This design was run with modified .lib files in place of the original ASAP7 PDK's. Gate delays, capacitances and power were changed (see the excerpt below), so these are not the results of the original ASAP7. The PDK's .lef, .gds and wire RC files are unchanged.

===== src/rtl/udt_tx_arbiter_if.sv =====
// ---------------------------------------------------------------------------
// udt_tx_arbiter_if
//
// One packet stream into or out of the UDT transmit arbiter. It carries an
// AXI-stream style beat plus the UDP destination that goes with the packet.
//
// Signals:
//   tdata[63:0]     beat data
//   tkeep[7:0]      byte enables
//   tvalid          beat valid
//   tlast           last beat of packet
//   tready          sink ready
//   ip_dest[31:0]   destination IP (sampled with the first beat)
//   port_dest[15:0] destination UDP port (sampled with the first beat)
//
// Modports:
//   master : the side that drives the beat and the destination, and receives tready
//   slave  : the side that consumes the beat and drives tready
// ---------------------------------------------------------------------------
interface udt_tx_arbiter_if;

    logic [63:0] tdata;
    logic [7:0]  tkeep;
    logic        tvalid;
    logic        tlast;
    logic        tready;
    logic [31:0] ip_dest;
    logic [15:0] port_dest;

    modport master (
        output tdata,
        output tkeep,
        output tvalid,
        output tlast,
        output ip_dest,
        output port_dest,
        input  tready
    );

    modport slave (
        input  tdata,
        input  tkeep,
        input  tvalid,
        input  tlast,
        input  ip_dest,
        input  port_dest,
        output tready
    );

endinterface


===== src/rtl/udt_tx_arbiter.sv =====
// ---------------------------------------------------------------------------
// udt_tx_arbiter
//
// Packet-level arbiter that shares the single UDP transmit stream between two
// sources. The control source carries the merged handshake, ACK, ACK2, NAK
// and keep-alive packets. The data source carries data packets. Whole
// packets are granted, so beats from two packets are never interleaved.
// Control wins ties. After MAX_CTRL_BURST back-to-back control grants made
// while data was waiting, data gets the next grant, so data cannot starve.
//
// Parameters:
//   MAX_CTRL_BURST  consecutive control grants allowed while data waits (1..15)
//   CNT_WIDTH       width of the completed-packet counters
//
// Ports:
//   core_clk, core_rst_n  clock, synchronous active-low reset
//   arb_enable            1 = new grants allowed; 0 = finish packet, then idle
//   ctrl  (slave)         control packet stream plus destination
//   data  (slave)         data packet stream plus destination
//   out   (master)        merged stream plus the latched destination
//   grant_ctrl/grant_data which source currently owns the output
//   ctrl_pkt_cnt          completed control packets (wraps)
//   data_pkt_cnt          completed data packets (wraps)
// ---------------------------------------------------------------------------
module udt_tx_arbiter #(
    parameter int unsigned MAX_CTRL_BURST = 4,
    parameter int unsigned CNT_WIDTH      = 32
) (
    input  logic                   core_clk,
    input  logic                   core_rst_n,
    input  logic                   arb_enable,

    udt_tx_arbiter_if.slave        ctrl,
    udt_tx_arbiter_if.slave        data,
    udt_tx_arbiter_if.master       out,

    output logic                   grant_ctrl,
    output logic                   grant_data,
    output logic [CNT_WIDTH-1:0]   ctrl_pkt_cnt,
    output logic [CNT_WIDTH-1:0]   data_pkt_cnt
);

    typedef enum logic [1:0] {
        StIdle,
        StCtrl,
        StData
    } state_e;

    // The burst limit never exceeds 15, so 4 bits are enough.
    typedef logic [3:0] burst_t;
    localparam burst_t MaxBurst = burst_t'(MAX_CTRL_BURST);

    state_e               state_q, state_d;
    burst_t               burst_q, burst_d;
    logic [31:0]          ip_q, ip_d;
    logic [15:0]          port_q, port_d;
    logic [CNT_WIDTH-1:0] ctrl_cnt_q, ctrl_cnt_d;
    logic [CNT_WIDTH-1:0] data_cnt_q, data_cnt_d;

    logic ctrl_wins;
    logic ctrl_end;
    logic data_end;

    // Control may take the output unless data is waiting and control has
    // already used up its burst allowance.
    assign ctrl_wins = ctrl.tvalid && (!data.tvalid || (burst_q < MaxBurst));

    // An output handshake on the last beat closes the granted packet.
    assign ctrl_end  = ctrl.tvalid && ctrl.tlast && out.tready;
    assign data_end  = data.tvalid && data.tlast && out.tready;

    // -----------------------------------------------------------------------
    // Next-state logic and grant-time side effects
    // -----------------------------------------------------------------------
    always_comb begin
        state_d    = state_q;
        burst_d    = burst_q;
        ip_d       = ip_q;
        port_d     = port_q;
        ctrl_cnt_d = ctrl_cnt_q;
        data_cnt_d = data_cnt_q;

        unique case (state_q)
            StIdle: begin
                if (arb_enable) begin
                    if (ctrl_wins) begin
                        state_d = StCtrl;
                        ip_d    = ctrl.ip_dest;
                        port_d  = ctrl.port_dest;
                        // The burst only counts while data is actually waiting.
                        if (!data.tvalid) begin
                            burst_d = '0;
                        end else if (burst_q < MaxBurst) begin
                            burst_d = burst_q + 1'b1;
                        end
                    end else if (data.tvalid) begin
                        state_d = StData;
                        ip_d    = data.ip_dest;
                        port_d  = data.port_dest;
                        burst_d = '0;
                    end
                end
            end
            StCtrl: begin
                if (ctrl_end) begin
                    state_d    = StIdle;
                    ctrl_cnt_d = ctrl_cnt_q + 1'b1;
                end
            end
            StData: begin
                if (data_end) begin
                    state_d    = StIdle;
                    data_cnt_d = data_cnt_q + 1'b1;
                end
            end
            default: begin
                state_d = StIdle;
            end
        endcase
    end

    // -----------------------------------------------------------------------
    // Zero-latency forwarding mux. Nothing is forwarded while idle.
    // -----------------------------------------------------------------------
    always_comb begin
        out.tdata   = '0;
        out.tkeep   = '0;
        out.tvalid  = 1'b0;
        out.tlast   = 1'b0;
        ctrl.tready = 1'b0;
        data.tready = 1'b0;
        grant_ctrl  = 1'b0;
        grant_data  = 1'b0;

        unique case (state_q)
            StCtrl: begin
                out.tdata   = ctrl.tdata;
                out.tkeep   = ctrl.tkeep;
                out.tvalid  = ctrl.tvalid;
                out.tlast   = ctrl.tlast;
                ctrl.tready = out.tready;
                grant_ctrl  = 1'b1;
            end
            StData: begin
                out.tdata   = data.tdata;
                out.tkeep   = data.tkeep;
                out.tvalid  = data.tvalid;
                out.tlast   = data.tlast;
                data.tready = out.tready;
                grant_data  = 1'b1;
            end
            default: begin
            end
        endcase
    end

    // Destination stays latched from grant until the next grant.
    assign out.ip_dest   = ip_q;
    assign out.port_dest = port_q;
    assign ctrl_pkt_cnt  = ctrl_cnt_q;
    assign data_pkt_cnt  = data_cnt_q;

    // -----------------------------------------------------------------------
    // State registers
    // -----------------------------------------------------------------------
    always_ff @(posedge core_clk) begin
        if (!core_rst_n) begin
            state_q    <= StIdle;
            burst_q    <= '0;
            ip_q       <= '0;
            port_q     <= '0;
            ctrl_cnt_q <= '0;
            data_cnt_q <= '0;
        end else begin
            state_q    <= state_d;
            burst_q    <= burst_d;
            ip_q       <= ip_d;
            port_q     <= port_d;
            ctrl_cnt_q <= ctrl_cnt_d;
            data_cnt_q <= data_cnt_d;
        end
    end

endmodule


===== src/flat_wrapper.sv =====
// flat-port wrapper written by rule: the top's interface ports become plain ports
module udt_tx_arbiter_flat 
#(
    parameter int unsigned MAX_CTRL_BURST = 4,
    parameter int unsigned CNT_WIDTH      = 32
)
  (core_clk, core_rst_n, arb_enable, grant_ctrl, grant_data, ctrl_pkt_cnt, data_pkt_cnt, ctrl_tdata, ctrl_tkeep, ctrl_tvalid, ctrl_tlast, ctrl_ip_dest, ctrl_port_dest, ctrl_tready, data_tdata, data_tkeep, data_tvalid, data_tlast, data_ip_dest, data_port_dest, data_tready, out_tdata, out_tkeep, out_tvalid, out_tlast, out_ip_dest, out_port_dest, out_tready);
  udt_tx_arbiter_if ctrl_i ();
  udt_tx_arbiter_if data_i ();
  udt_tx_arbiter_if out_i ();
  input  logic core_clk;
  input  logic core_rst_n;
  input  logic arb_enable;
  output logic grant_ctrl;
  output logic grant_data;
  output logic [CNT_WIDTH-1:0] ctrl_pkt_cnt;
  output logic [CNT_WIDTH-1:0] data_pkt_cnt;
  input wire logic [$bits(ctrl_i.tdata)-1:0] ctrl_tdata;
  input wire logic [$bits(ctrl_i.tkeep)-1:0] ctrl_tkeep;
  input wire logic [$bits(ctrl_i.tvalid)-1:0] ctrl_tvalid;
  input wire logic [$bits(ctrl_i.tlast)-1:0] ctrl_tlast;
  input wire logic [$bits(ctrl_i.ip_dest)-1:0] ctrl_ip_dest;
  input wire logic [$bits(ctrl_i.port_dest)-1:0] ctrl_port_dest;
  output wire logic [$bits(ctrl_i.tready)-1:0] ctrl_tready;
  input wire logic [$bits(data_i.tdata)-1:0] data_tdata;
  input wire logic [$bits(data_i.tkeep)-1:0] data_tkeep;
  input wire logic [$bits(data_i.tvalid)-1:0] data_tvalid;
  input wire logic [$bits(data_i.tlast)-1:0] data_tlast;
  input wire logic [$bits(data_i.ip_dest)-1:0] data_ip_dest;
  input wire logic [$bits(data_i.port_dest)-1:0] data_port_dest;
  output wire logic [$bits(data_i.tready)-1:0] data_tready;
  output wire logic [$bits(out_i.tdata)-1:0] out_tdata;
  output wire logic [$bits(out_i.tkeep)-1:0] out_tkeep;
  output wire logic [$bits(out_i.tvalid)-1:0] out_tvalid;
  output wire logic [$bits(out_i.tlast)-1:0] out_tlast;
  output wire logic [$bits(out_i.ip_dest)-1:0] out_ip_dest;
  output wire logic [$bits(out_i.port_dest)-1:0] out_port_dest;
  input wire logic [$bits(out_i.tready)-1:0] out_tready;
  assign ctrl_i.tdata = ctrl_tdata;
  assign ctrl_i.tkeep = ctrl_tkeep;
  assign ctrl_i.tvalid = ctrl_tvalid;
  assign ctrl_i.tlast = ctrl_tlast;
  assign ctrl_i.ip_dest = ctrl_ip_dest;
  assign ctrl_i.port_dest = ctrl_port_dest;
  assign ctrl_tready = ctrl_i.tready;
  assign data_i.tdata = data_tdata;
  assign data_i.tkeep = data_tkeep;
  assign data_i.tvalid = data_tvalid;
  assign data_i.tlast = data_tlast;
  assign data_i.ip_dest = data_ip_dest;
  assign data_i.port_dest = data_port_dest;
  assign data_tready = data_i.tready;
  assign out_tdata = out_i.tdata;
  assign out_tkeep = out_i.tkeep;
  assign out_tvalid = out_i.tvalid;
  assign out_tlast = out_i.tlast;
  assign out_ip_dest = out_i.ip_dest;
  assign out_port_dest = out_i.port_dest;
  assign out_i.tready = out_tready;
  udt_tx_arbiter #(.MAX_CTRL_BURST(MAX_CTRL_BURST), .CNT_WIDTH(CNT_WIDTH)) u_core (.core_clk(core_clk), .core_rst_n(core_rst_n), .arb_enable(arb_enable), .ctrl(ctrl_i), .data(data_i), .out(out_i), .grant_ctrl(grant_ctrl), .grant_data(grant_data), .ctrl_pkt_cnt(ctrl_pkt_cnt), .data_pkt_cnt(data_pkt_cnt));
endmodule

===== config.mk =====
export PLATFORM = asap7
export DESIGN_NAME = udt_tx_arbiter_flat
export DESIGN_NICKNAME = d
export VERILOG_FILES = /design/src/rtl/udt_tx_arbiter_if.sv /design/src/rtl/udt_tx_arbiter.sv /design/src/flat_wrapper.sv
export SDC_FILE = /design/constraint.sdc
export NUM_CORES = 1
export LEC_CHECK = 0
export ABC_AREA = 1
export ABC_CLOCK_PERIOD_IN_PS = 310
export BUFFER_PORTS_ARGS = -buffer_cell BUFx2_ASAP7_75t_R
export CORE_MARGIN = 2
export CORE_UTILIZATION = 45
export CORNER = TC
export DETAILED_ROUTE_END_ITERATION = 8
export PLACE_DENSITY = 0.79
export RECOVER_POWER = 25
export REMOVE_ABC_BUFFERS = 1
export SLEW_MARGIN = 5
export SYNTH_ARGS = -nofsm -noshare
export SYNTH_HDL_FRONTEND = slang
export SYNTH_SLANG_ARGS = --single-unit
export TC_NLDM_LIB_FILES = /design/modified/asap7sc7p5t_AO_RVT_TT_nldm_211120.lib /design/modified/asap7sc7p5t_INVBUF_RVT_TT_nldm_220122.lib /design/modified/asap7sc7p5t_OA_RVT_TT_nldm_211120.lib /design/modified/asap7sc7p5t_SIMPLE_RVT_TT_nldm_211120.lib /design/modified/asap7sc7p5t_SEQ_RVT_TT_nldm_220123.lib

===== constraint.sdc =====
# times in ps, capacitances in fF
create_clock -name core_clk -period 310 [get_ports core_clk]
set_input_delay 15.5 -clock core_clk [delete_from_list [all_inputs] [get_ports core_clk]]
set_output_delay 15.5 -clock core_clk [all_outputs]
set_load 1 [all_outputs]

===== asap7_excerpts/config.mk =====
# Excerpt of asap7/config.mk
# The design's config.mk overrides what is set with ?=.
export DONT_USE_CELLS          = *x1p*_ASAP7* *xp*_ASAP7*
export DONT_USE_CELLS          += SDF* ICG*
export IO_PLACER_H             ?= M4
export IO_PLACER_V             ?= M5
export PLACE_DENSITY ?= 0.60
export MIN_ROUTING_LAYER       ?= M2
export MIN_CLK_ROUTING_LAYER   ?= M4
export MAX_ROUTING_LAYER       ?= M7

===== asap7_excerpts/tech.lef =====
# Excerpt of asap7/lef/asap7_tech_1x_201209.lef
LAYER M2
  TYPE ROUTING ;
  DIRECTION HORIZONTAL ;
  WIDTH 0.018 ;
  PITCH 0.045 0.036 ;
END M2
LAYER M3
  TYPE ROUTING ;
  DIRECTION VERTICAL ;
  PITCH 0.036 ;
  WIDTH 0.018 ;
END M3
LAYER M4
  TYPE ROUTING ;
  DIRECTION HORIZONTAL ;
  PITCH 0.048 ;
  WIDTH 0.024 ;
END M4
LAYER M5
  TYPE ROUTING ;
  DIRECTION VERTICAL ;
  PITCH 0.048 ;
  WIDTH 0.024 ;
END M5
LAYER M6
  TYPE ROUTING ;
  DIRECTION HORIZONTAL ;
  PITCH 0.064 ;
  WIDTH 0.032 ;
END M6
LAYER M7
  TYPE ROUTING ;
  DIRECTION VERTICAL ;
  PITCH 0.064 ;
  WIDTH 0.032 ;
  TYPE ROUTING ;
  DIRECTION VERTICAL ;
END M7
# Excerpt of asap7/lef/asap7sc7p5t_28_R_1x_220121a.lef
SITE asap7sc7p5t
  CLASS CORE ;
  SIZE 0.054 BY 0.270 ;
END asap7sc7p5t

===== asap7_excerpts/setRC.tcl =====
# Excerpt of asap7/setRC.tcl
# kohm/um and fF/um, for estimates until the routed wires are extracted.
set_layer_rc -layer M2 -resistance 4.62311E-02 -capacitance 1.84542E-01
set_layer_rc -layer M3 -resistance 3.63251E-02 -capacitance 1.53955E-01
set_layer_rc -layer M4 -resistance 2.03083E-02 -capacitance 1.89434E-01
set_layer_rc -layer M5 -resistance 1.93005E-02 -capacitance 1.71593E-01
set_layer_rc -layer M6 -resistance 1.18619E-02 -capacitance 1.76146E-01
set_layer_rc -layer M7 -resistance 1.25311E-02 -capacitance 1.47030E-01
set_wire_rc -signal -resistance 3.23151E-02 -capacitance 1.73323E-01
set_wire_rc -clock -resistance 5.13971E-02 -capacitance 1.44549E-01

===== asap7_excerpts/modified/cells.lib =====
/* modified .lib (not the original values) */
/* An excerpt, not the whole library; the values are the modified ones that the flow read. Cells:
   for some kinds of gate, the type with the most total area after synthesis. Some cells of the
   worst setup path after synthesis are included. Some of that path's arcs have their delay table,
   with only the index points near the path's slews and loads. The other tables are samples, cut to
   their first index points. All files have the units and conditions of the first. Everything else
   is left out. */
/* /design/modified/asap7sc7p5t_AO_RVT_TT_nldm_211120.lib (modified) */
library (asap7sc7p5t_AO_RVT_TT_nldm_211120) {
  delay_model : table_lookup;
  capacitive_load_unit (1,ff);
  leakage_power_unit : "1pW";
  time_unit : "1ps";
  voltage_unit : "1V";
  nom_voltage : 0.7;
  lu_table_template (delay_template_7x7_x1) {
    variable_1 : input_net_transition;
    variable_2 : total_output_net_capacitance;
  }
  cell (AO22x1_ASAP7_75t_R) {
    area : 0.13122;
    leakage_power () {
      value : 69.0952;
    }
    pin (Y) {
      direction : output;
      function : "(A1 * A2) + (B1 * B2)";
      max_capacitance : 46.08;
      timing () {
        related_pin : "A1";
        timing_sense : positive_unate;
        timing_type : combinational;
        cell_rise (delay_template_7x7_x1) {
          index_1 ("5, 10");
          index_2 ("0.72, 1.44");
          values ( \
            "36.364, 42.5739", \
            "38.4126, 44.6178" \
          );
        }
      }
    }
    pin (A1) {
      direction : input;
      capacitance : 0.436745;
    }
    pin (A2) {
      direction : input;
      capacitance : 0.478034;
    }
    pin (B1) {
      direction : input;
      capacitance : 0.46441;
    }
    pin (B2) {
      direction : input;
      capacitance : 0.495427;
    }
  }
}
/* /design/modified/asap7sc7p5t_INVBUF_RVT_TT_nldm_220122.lib (modified) */
library (asap7sc7p5t_INVBUF_RVT_TT_nldm_211120) {
  lu_table_template (delay_template_7x7_x1) {
    variable_1 : input_net_transition;
    variable_2 : total_output_net_capacitance;
  }
  power_lut_template (power_template_7x7_x1) {
    variable_1 : input_transition_time;
    variable_2 : total_output_net_capacitance;
  }
  cell (BUFx2_ASAP7_75t_R) {
    area : 0.0729;
    leakage_power () {
      value : 88.6769;
    }
    pin (Y) {
      direction : output;
      function : "A";
      max_capacitance : 92.16;
    }
    pin (A) {
      direction : input;
      capacitance : 0.625106;
    }
  }
  cell (BUFx6f_ASAP7_75t_R) {
    area : 0.1458;
    pin (Y) {
      direction : output;
      function : "A";
      max_capacitance : 184.32;
      timing () {
        related_pin : "A";
        timing_sense : positive_unate;
        timing_type : combinational;
        cell_fall (delay_template_7x7_x1) {
          index_1 ("40, 80, 160");
          index_2 ("5.76, 11.52");
          values ( \
            "35.8188, 40.5362", \
            "46.1171, 51.0314", \
            "60.084, 65.4572" \
          );
        }
      }
    }
    pin (A) {
      direction : input;
      capacitance : 1.40736;
    }
  }
  cell (INVx1_ASAP7_75t_R) {
    area : 0.04374;
    leakage_power () {
      value : 36.8343;
    }
    pin (Y) {
      direction : output;
      function : "!A";
      max_capacitance : 46.08;
      internal_power () {
        related_pin : "A";
        rise_power (power_template_7x7_x1) {
          index_1 ("5, 10");
          index_2 ("0.72, 1.44, 2.88");
          values ( \
            "0.119144, 0.122262, 0.124368", \
            "0.113912, 0.116853, 0.117754" \
          );
        }
      }
    }
    pin (A) {
      direction : input;
      capacitance : 0.508341;
    }
  }
  cell (INVx3_ASAP7_75t_R) {
    area : 0.0729;
    pin (Y) {
      direction : output;
      function : "!A";
      max_capacitance : 92.16;
      timing () {
        related_pin : "A";
        timing_sense : negative_unate;
        timing_type : combinational;
        cell_fall (delay_template_7x7_x1) {
          index_1 ("40, 80, 160");
          index_2 ("1.44, 2.88");
          values ( \
            "19.1868, 25.5589", \
            "24.7764, 33.6596", \
            "31.7736, 43.8731" \
          );
        }
      }
    }
    pin (A) {
      direction : input;
      capacitance : 1.44883;
    }
  }
}
/* /design/modified/asap7sc7p5t_OA_RVT_TT_nldm_211120.lib (modified) */
library (asap7sc7p5t_OA_RVT_TT_nldm_211120) {
  lu_table_template (delay_template_7x7_x1) {
    variable_1 : input_net_transition;
    variable_2 : total_output_net_capacitance;
  }
  power_lut_template (power_template_7x7_x1) {
    variable_1 : input_transition_time;
    variable_2 : total_output_net_capacitance;
  }
  cell (OAI21x1_ASAP7_75t_R) {
    area : 0.11664;
    leakage_power () {
      value : 75.6459;
    }
    pin (Y) {
      direction : output;
      function : "(!A1 * !A2) + (!B)";
      max_capacitance : 46.08;
      timing () {
        related_pin : "A1";
        timing_sense : negative_unate;
        timing_type : combinational;
        cell_rise (delay_template_7x7_x1) {
          index_1 ("5, 10");
          index_2 ("0.72, 1.44");
          values ( \
            "11.8813, 15.1586", \
            "13.6259, 16.936" \
          );
        }
      }
      internal_power () {
        related_pin : "B";
        when : "(!A1 * A2)";
        rise_power (power_template_7x7_x1) {
          index_1 ("5, 10");
          index_2 ("0.72, 1.44, 2.88");
          values ( \
            "0.363817, 0.367725, 0.374004", \
            "0.35322, 0.360297, 0.362869" \
          );
        }
      }
    }
    pin (A1) {
      direction : input;
      capacitance : 0.867672;
    }
    pin (A2) {
      direction : input;
      capacitance : 0.742948;
    }
    pin (B) {
      direction : input;
      capacitance : 0.975538;
    }
  }
}
/* /design/modified/asap7sc7p5t_SIMPLE_RVT_TT_nldm_211120.lib (modified) */
library (asap7sc7p5t_SIMPLE_RVT_TT_nldm_211120) {
  lu_table_template (delay_template_7x7_x1) {
    variable_1 : input_net_transition;
    variable_2 : total_output_net_capacitance;
  }
  cell (AND2x2_ASAP7_75t_R) {
    area : 0.08748;
    leakage_power () {
      value : 158.773;
    }
    pin (Y) {
      direction : output;
      function : "(A * B)";
      max_capacitance : 92.16;
      timing () {
        related_pin : "B";
        timing_sense : positive_unate;
        timing_type : combinational;
        cell_fall (delay_template_7x7_x1) {
          index_1 ("20, 40");
          index_2 ("1.44, 2.88, 5.76");
          values ( \
            "32.6591, 36.8016, 43.9165", \
            "41.3157, 45.6019, 52.6948" \
          );
        }
      }
    }
    pin (A) {
      direction : input;
      capacitance : 0.473659;
    }
    pin (B) {
      direction : input;
      capacitance : 0.515796;
    }
  }
  cell (NAND2x1_ASAP7_75t_R) {
    area : 0.08748;
    leakage_power () {
      value : 49.2672;
    }
    pin (Y) {
      direction : output;
      function : "(!A) + (!B)";
      max_capacitance : 46.08;
    }
    pin (A) {
      direction : input;
      capacitance : 0.782245;
    }
    pin (B) {
      direction : input;
      capacitance : 0.782361;
    }
  }
  cell (NAND3x1_ASAP7_75t_R) {
    area : 0.16038;
    pin (Y) {
      direction : output;
      function : "(!A) + (!B) + (!C)";
      max_capacitance : 46.08;
      timing () {
        related_pin : "A";
        timing_sense : negative_unate;
        timing_type : combinational;
        cell_rise (delay_template_7x7_x1) {
          index_1 ("10, 20, 40, 80");
          index_2 ("2.88, 5.76");
          values ( \
            "25.4675, 39.8834", \
            "29.6654, 44.2292", \
            "38.7812, 53.2034", \
            "52.6763, 70.8955" \
          );
        }
      }
    }
    pin (A) {
      direction : input;
      capacitance : 1.02193;
    }
    pin (B) {
      direction : input;
      capacitance : 0.995661;
    }
    pin (C) {
      direction : input;
      capacitance : 0.95432;
    }
  }
  cell (NOR2x1_ASAP7_75t_R) {
    area : 0.08748;
    leakage_power () {
      value : 63.1884;
    }
    pin (Y) {
      direction : output;
      function : "(!A * !B)";
      max_capacitance : 46.08;
    }
    pin (A) {
      direction : input;
      capacitance : 1.00136;
    }
    pin (B) {
      direction : input;
      capacitance : 1.01718;
    }
  }
  cell (NOR2x2_ASAP7_75t_R) {
    area : 0.1458;
    pin (Y) {
      direction : output;
      function : "(!A * !B)";
      max_capacitance : 92.16;
      timing () {
        related_pin : "A";
        timing_sense : negative_unate;
        timing_type : combinational;
        cell_fall (delay_template_7x7_x1) {
          index_1 ("20, 40, 80");
          index_2 ("2.88, 5.76, 11.52, 23.04");
          values ( \
            "22.5036, 29.1336, 42.0815, 67.6696", \
            "30.0171, 38.3515, 51.7744, 77.8816", \
            "40.0904, 51.698, 69.5949, 97.4652" \
          );
        }
      }
    }
    pin (A) {
      direction : input;
      capacitance : 1.93079;
    }
    pin (B) {
      direction : input;
      capacitance : 2.05083;
    }
  }
  cell (OR2x2_ASAP7_75t_R) {
    area : 0.08748;
    leakage_power () {
      value : 147.182;
    }
    pin (Y) {
      direction : output;
      function : "(A) + (B)";
      max_capacitance : 92.16;
      timing () {
        related_pin : "A";
        timing_sense : positive_unate;
        timing_type : combinational;
        cell_rise (delay_template_7x7_x1) {
          index_1 ("5, 10");
          index_2 ("1.44, 2.88");
          values ( \
            "27.2875, 32.2632", \
            "29.8894, 34.8886" \
          );
        }
      }
    }
    pin (A) {
      direction : input;
      capacitance : 0.425642;
    }
    pin (B) {
      direction : input;
      capacitance : 0.437442;
    }
  }
}
/* /design/modified/asap7sc7p5t_SEQ_RVT_TT_nldm_220123.lib (modified) */
library (asap7sc7p5t_SEQ_RVT_TT_nldm_220123) {
  lu_table_template (delay_template_7x7) {
    variable_1 : input_net_transition;
    variable_2 : total_output_net_capacitance;
  }
  power_lut_template (passive_power_template_7x1) {
    variable_1 : input_transition_time;
  }
  cell (DFFHQNx1_ASAP7_75t_R) {
    area : 0.2916;
    leakage_power () {
      value : 144.734;
    }
    pin (QN) {
      direction : output;
      function : "IQN";
      max_capacitance : 46.08;
      timing () {
        related_pin : "CLK";
        timing_sense : non_unate;
        timing_type : rising_edge;
        cell_rise (delay_template_7x7) {
          index_1 ("5, 10");
          index_2 ("2.88, 5.76, 11.52");
          values ( \
            "72.2308, 88.333, 116.931", \
            "74.3276, 90.4277, 119.026" \
          );
        }
      }
    }
    pin (CLK) {
      direction : input;
      capacitance : 0.460494;
      internal_power () {
        when : "(!D * !QN)";
        fall_power (passive_power_template_7x1) {
          index_1 ("5, 10, 20");
          values ( \
            "0.602529, 0.598925, 0.592731" \
          );
        }
      }
    }
    pin (D) {
      direction : input;
      capacitance : 0.542057;
    }
    ff (IQN,IQNN) {
      clocked_on : "CLK";
      next_state : "!D";
    }
  }
}

The following results are with the modified .lib, not the original.
* After elaboration in Yosys (flattened, before gate mapping)
Cells that the tools add are included.
Word-level totals: bits in registers 118, input port bits 248, logic and storage cells 53, output and inout port bits 190
Operators by class: equality and inequality tests 7, add/subtract/negate cells 3, muxes and demuxes 22, reductions and logical operators 14, order comparisons 1
Operator list (number):
- case mux 64 bit (2 select lines) | 1
- adder 32 x 1 -> 32 bit, second input constant | 2
- two-way mux 32 bit | 2
- two-way mux 16 bit | 2
- two-way mux 4 bit | 4
- case mux 8 bit (2 select lines) | 1
- two-way mux 2 bit | 5
- AND reduction 4 bit | 2
- case mux 2 bit (3 select lines) | 1
- logical AND 1 bit | 5
- adder 4 x 1 -> 4 bit, second input constant | 1
- less-than comparator 4 x 3 -> 1 bit, second input constant | 1
- two-way mux 1 bit | 4
- != test 2 x 1 -> 1 bit, second input constant | 2
- case mux 1 bit (2 select lines) | 2
- AND reduction 2 bit | 2
- != test 3 x 2 -> 1 bit, second input constant | 1
- != test 3 bit, second input constant | 1
- AND reduction 3 bit | 1
- equality test 2 x 1 -> 1 bit, second input constant | 1
- equality test 2 bit, second input constant | 1
- zero test 2 bit | 1
- != test 2 bit, second input constant | 1
- nonzero test 2 bit | 1
- 2 further kinds | 2

* Logic depth before layout (Yosys ltp)
word-level depth 6, mapped depth 10

* Worst setup path after synthesis
No wires, ideal clock.
path kind register -> register, from register u_core.state_q[0], to register u_core.ctrl_cnt_q[17], in the netlist u_core.ctrl_pkt_cnt[17], buffers on the path 1, clock period less this slack 356.0 ps, setup time 25.2 ps, stages on the path, launching flop included 9, setup slack -46.0 ps, data arrival time 330.8 ps, cell sequence DFFHQNx1 INVx3 NAND2x2 NOR2x2 BUFx6f NAND3x1 NOR3x1 AND2x2 NOR2x2
On the way: cells in the longest elaborated chain, start to end 2
RTL lines:
- from (decl) | line udt_tx_arbiter.sv:53 | state_e state_q, state_d;
- from (signal assigned) | line udt_tx_arbiter.sv:168 | state_q <= StIdle;
- from (signal assigned) | line udt_tx_arbiter.sv:175 | state_q <= state_d;
- equality test 2 x 1 -> 1 bit | line udt_tx_arbiter.sv:83 | unique case (state_q)
- AND reduction 2 bit (no line)
- to (signal assigned) | line udt_tx_arbiter.sv:179 | ctrl_cnt_q <= ctrl_cnt_d;
- to (decl) | line udt_tx_arbiter.sv:57 | logic [CNT_WIDTH-1:0] ctrl_cnt_q, ctrl_cnt_d;
Every way passes these cells. A chain may end at the register's enable or synchronous reset.

* Worst setup path in the final report
from register u_core.state_q[1], to output port out_tdata[16]
On the way: cells in the longest elaborated chain, start to end 2, elaborated cells on any way between the ends 3, classes of those cells 2 x eq/ne; 1 x mux
RTL lines:
- equality test 2 bit or equality test 2 x 1 -> 1 bit (tied branches) | line udt_tx_arbiter.sv:135 | unique case (state_q)
- case mux 64 bit (2 select lines) (*) | line udt_tx_arbiter.sv:135
- to (decl) | line flat_wrapper.sv:32 | output wire logic [$bits(out_i.tdata)-1:0] out_tdata;
Every way passes the cells marked *; elsewhere a longest branch is shown, timed or not.

* Use of the excerpt's cells after synthesis
Cells by type:
- DFFHQNx1 | number 117, area 34.117 µm²
- OAI21x1 | number 193, area 22.512 µm²
- INVx1 | number 307, area 13.428 µm²
- NAND2x1 | number 148, area 12.947 µm²
- NOR2x1 | number 117, area 10.235 µm²
- AO22x1 | number 74, area 9.710 µm²
- AND2x2 | number 38, area 3.324 µm²
- BUFx2 | number 44, area 3.208 µm²
- NAND3x1 | number 14, area 2.245 µm²
- NOR2x2 | number 9, area 1.312 µm²
- BUFx6f | number 5, area 0.729 µm²
- OR2x2 | number 5, area 0.437 µm²
- INVx3 | number 2, area 0.146 µm²
- types not in the excerpt (15) | number 154, area 14.959 µm²
- total | number 1227, area 129.310 µm²

* Cell delays on the worst setup path before layout
No wires, ideal clock.
Launch: path kind register -> register, launch clock arrival 0.0 ps
Arc by arc:
- DFFHQNx1 | arc CLK to QN, edges rise to rise, slew at the input 0.0 ps, output load 4.02 fF, cell delay 76.5 ps, arrival at the output 76.5 ps
- INVx3 | arc A to Y, edges rise to fall, slew at the input 56.3 ps, output load 2.19 fF, cell delay 25.3 ps, arrival at the output 101.8 ps
- NAND2x2 | arc B to Y, edges fall to rise, slew at the input 28.8 ps, output load 3.13 fF, cell delay 24.8 ps, arrival at the output 126.7 ps
- NOR2x2 | arc A to Y, edges rise to fall, slew at the input 36.0 ps, output load 5.97 fF, cell delay 37.0 ps, arrival at the output 163.6 ps
- BUFx6f | arc A to Y, edges fall to fall, slew at the input 41.7 ps, output load 10.10 fF, cell delay 39.8 ps, arrival at the output 203.4 ps
- NAND3x1 | arc A to Y, edges fall to rise, slew at the input 20.6 ps, output load 4.68 fF, cell delay 39.1 ps, arrival at the output 242.5 ps
- NOR3x1 | arc A to Y, edges rise to fall, slew at the input 70.2 ps, output load 1.26 fF, cell delay 34.3 ps, arrival at the output 276.8 ps
- AND2x2 | arc B to Y, edges fall to fall, slew at the input 34.8 ps, output load 2.04 fF, cell delay 40.8 ps, arrival at the output 317.6 ps
- NOR2x2 | arc B to Y, edges fall to rise, slew at the input 17.3 ps, output load 0.54 fF, cell delay 13.2 ps, arrival at the output 330.8 ps
End of the path: data arrival time 330.8 ps, data required time 284.8 ps, setup slack -46.0 ps

The following results are with the modified .lib, not the original.
==> metrics.cfg <==
[global_route]
overflow=0
grt_max_degree=38
grt_pass1_wl_microns=7847
gr-usage-all-layers_pct=14.38
grt_pass1_vias=13760

[clock_tree]
cts_tree=built
clock_latency_ps=112
cts-root-buf=BUFx4
clk_pin_slew_ps=19
cts_made_buffers=17
cts.sinks=117
htreeDepth=4
clock_path_buffers=2

[detailed_routing]
vias_per_cell=6.397
firstDrtPassIters=4
wl_microns=5475
vias=14340
drc_errors=0
dr_wl_m4_microns=882
dr_wl_m3_microns=2632
drtIter0Drc=165
routedWlPerCell_microns=2.442
wl_m2_microns=1654
antenna_left=0

[run_status]
violations=setup timing
status=complete, but fails checks

[sta]
setup_ws_ps=-121.3
max_slew.worst_pin.slew_ps=131.7
max_freq_ghz=2.318
period_share_pct=139.1
finalClockSkew_ps=7.072
fin_crit_ps=431.3
finalSetupViolations=191
finalHoldViolCount=0
rsz0062_at_grt=yes
slew_viol_final=0
slew_headroom_pct=58.85

[critical_path]
slowest_delay_ps=81
worst_setup_path_end_kind=output pin
cp.required_ps=295
rr_worst_depth=10
slowest_stage=DFFHQNx1
cp.arrival_ps=416
cp_top_family=buffers and inverters
worst_r2r_endpoint=u_core.data_pkt_cnt[12]
path_depth=7
crit_type=reg -> out
cp_num_buf_inv=5
path_max_fanout=15
path_cells=INVx2, NAND2x2, BUFx6f, INVx11, BUFx12f, AO22x1, BUFx2
regToRegSetupSlack_ps=-78
startpoint_type=flip-flop
timing.rr.start=u_core.state_q[1]

[die]
num_rows=62
pin_count=438
coreArea_sq_um=282.0
initial_core_util_pct=45.85
die_x_microns=20.95
fp.dieH_microns=20.95
die_area_sq_um=438.9

[layout]
fin_util_pct=76.52
syn_to_final_growth_pct=66.90
final_cell_count_no_fill=2242
final_common_cell=BUFx2
final_cell_mix=BUFx2, INVx1, OAI21x1
fin_nets=2353
drive_above_1_share_pct=58.69
antenna_cells=0
final_area_sq_um=215.8

[logic_synthesis]
synth_comb_area_leader=simple AND/OR/NAND/NOR gates
syn_inst=1227
synth_seq_cells=117
netlist_area_sq_um=129.3
synthSimpleGateAreaFrac_pct=29.56
synth_fa_ha_area_share_pct=0
yosysUniqueCellTypes=28
ys_seq_area_share_pct=26.38
synth_compound_area_share_pct=27.40
avgSynthCellArea_sq_um=0.1054
ys_warn_count=1
synth_xor_area_share_pct=0

[power_and_ir_drop]
powerDensity_nw_per_um2=7197
p_leak_nw=146.9
max-vdd-ir-drop_mv=4.114

[placement]
gp_congestion=0.6174
postPlaceCellArea_sq_um=172.7
portBuffers=437
dp.cells=1855
dp_hpwl_microns=3493

[min_path]
hold_class=in -> reg
min_from=data_ip_dest[2]
hold_path_depth=7
min_to=u_core.out.ip_dest[2]

[job]
maxCapViolCount=0

-- cells in the mapped netlist --
| library cell | number | area share (%) |
|---|---|---|
| NOR2x2 | 9 | 1.0 |
| OR3x1 | 3 | 0.20 |
| NOR2x1 | 117 | 7.9 |
| OAI21x1 | 193 | 17 |
| INVx3 | 2 | 0.11 |
| NOR3x1 | 18 | 2.2 |
| NAND3x2 | 5 | 1.1 |
| AND4x1 | 1 | 0.079 |
| AND2x2 | 38 | 2.6 |
| OA211x2 | 5 | 0.45 |
| OAI22x1 | 1 | 0.11 |
| AOI21x1 | 10 | 0.90 |
| AO21x1 | 8 | 0.54 |
| NAND3x1 | 14 | 1.7 |
| AO22x1 | 74 | 7.5 |
| OR4x1 | 1 | 0.079 |
| BUFx2 | 44 | 2.5 |
| INVx1 | 307 | 10 |
| NAND2x1 | 148 | 10 |
| OR2x2 | 5 | 0.34 |
| DFFHQNx1 | 117 | 26 |
| INVx2 | 60 | 2.7 |
| OA21x2 | 5 | 0.39 |
| AND3x1 | 25 | 1.7 |
| BUFx3 | 6 | 0.41 |
| AO21x2 | 1 | 0.079 |
| NAND2x2 | 5 | 0.56 |
| BUFx6f | 5 | 0.56 |
-- worst max path at each step --
stage / slack [ps] / endpoint / start
final: -121 / out_tdata[16] / u_core.state_q[1]
after global routing: -135 / out_tdata[43] / u_core.state_q[0]
after CTS: -122 / out_tdata[10] / u_core.state_q[1]
after detailed placement: -67 / u_core.burst_q[0] / u_core.state_q[1]
after global placement: -62 / u_core.burst_q[0] / u_core.state_q[1]
after floorplan: -256 / u_core.burst_q[1] / u_core.state_q[0]
-- metal layers --
layer	global-route usage (%)	share of wire (%)
M7	0	0
M6	0	0
M5	5.155	5.6
M4	8.942	16
M3	30.06	48
M2	25.98	30
-- sequential cells by signal, indices dropped and copies added, names as in the netlist --
name / count
u_core.burst_q: 3
u_core.ctrl_pkt_cnt: 32
u_core.data_pkt_cnt: 32
u_core.out.ip_dest: 32
u_core.out.port_dest: 16
u_core.state_q: 2
-- logic make-up (layout without fill, tap and decap cells) --
| group | count (synthesis) | count (layout) |
|---|---|---|
| AO/OA/AOI/OAI | 297 | 297 |
| buffers and inverters | 424 | 1315 |
| flip-flops | 117 | 117 |
| AND/OR/NAND/NOR | 389 | 389 |
-- layout make-up --
cell class,count,area [sq um]
multi-input combinational,686,77.10
timing repair buffer,914,77.03
fill,1212,66.22
sequential,117,34.12
inverter,369,18.82
clock buffer,20,4.097
tap,124,3.616
clock inverter,12,1.035
-- through the flow --
step	hold slack [ps]	setup WS [ps]	total power [mW]	TNS (ps)
final	5.100	-121.3	1.553	-13683
after global routing	1.806	-134.8	1.587	-15919
after CTS	0.2705	-121.9	1.525	-12588
after detailed placement	72.14	-67.22	0.8554	-5006
after global placement	71.06	-62.04	0.8517	-4181
after floorplan	18.15	-256.4	0.7126	-30011
-- power breakdown --
group	internal [mW]	total (mW)	switching (mW)	leakage, nW
Combinational	0.282	0.516	0.234	126
Clock	0.312	0.531	0.219	4.87
Sequential	0.499	0.506	0.00699	16.3
-- worst register-to-register path, stage delays in order (launching register included) --
cell      delay, ps
DFFHQNx1         81
INVx2            30
NAND2x2          24
BUFx3            28
NOR2x2           30
BUFx3            39
NAND3x2          35
NOR2x2           36
BUFx3            34
OAI21x1          17
AOI21x1          21
-- timing repair --
action / CTS / global route
pin swaps: 58 / 56
setup endpoints to repair: 191 / 196
resized for setup: 241 / 109
endpoints found under the hold margin: 81 / 0
setup buffers: 32 / 16
cloned: 21 / 3
hold buffers: 292 / 0
Note: power is estimated with default switching activity, not from simulation.
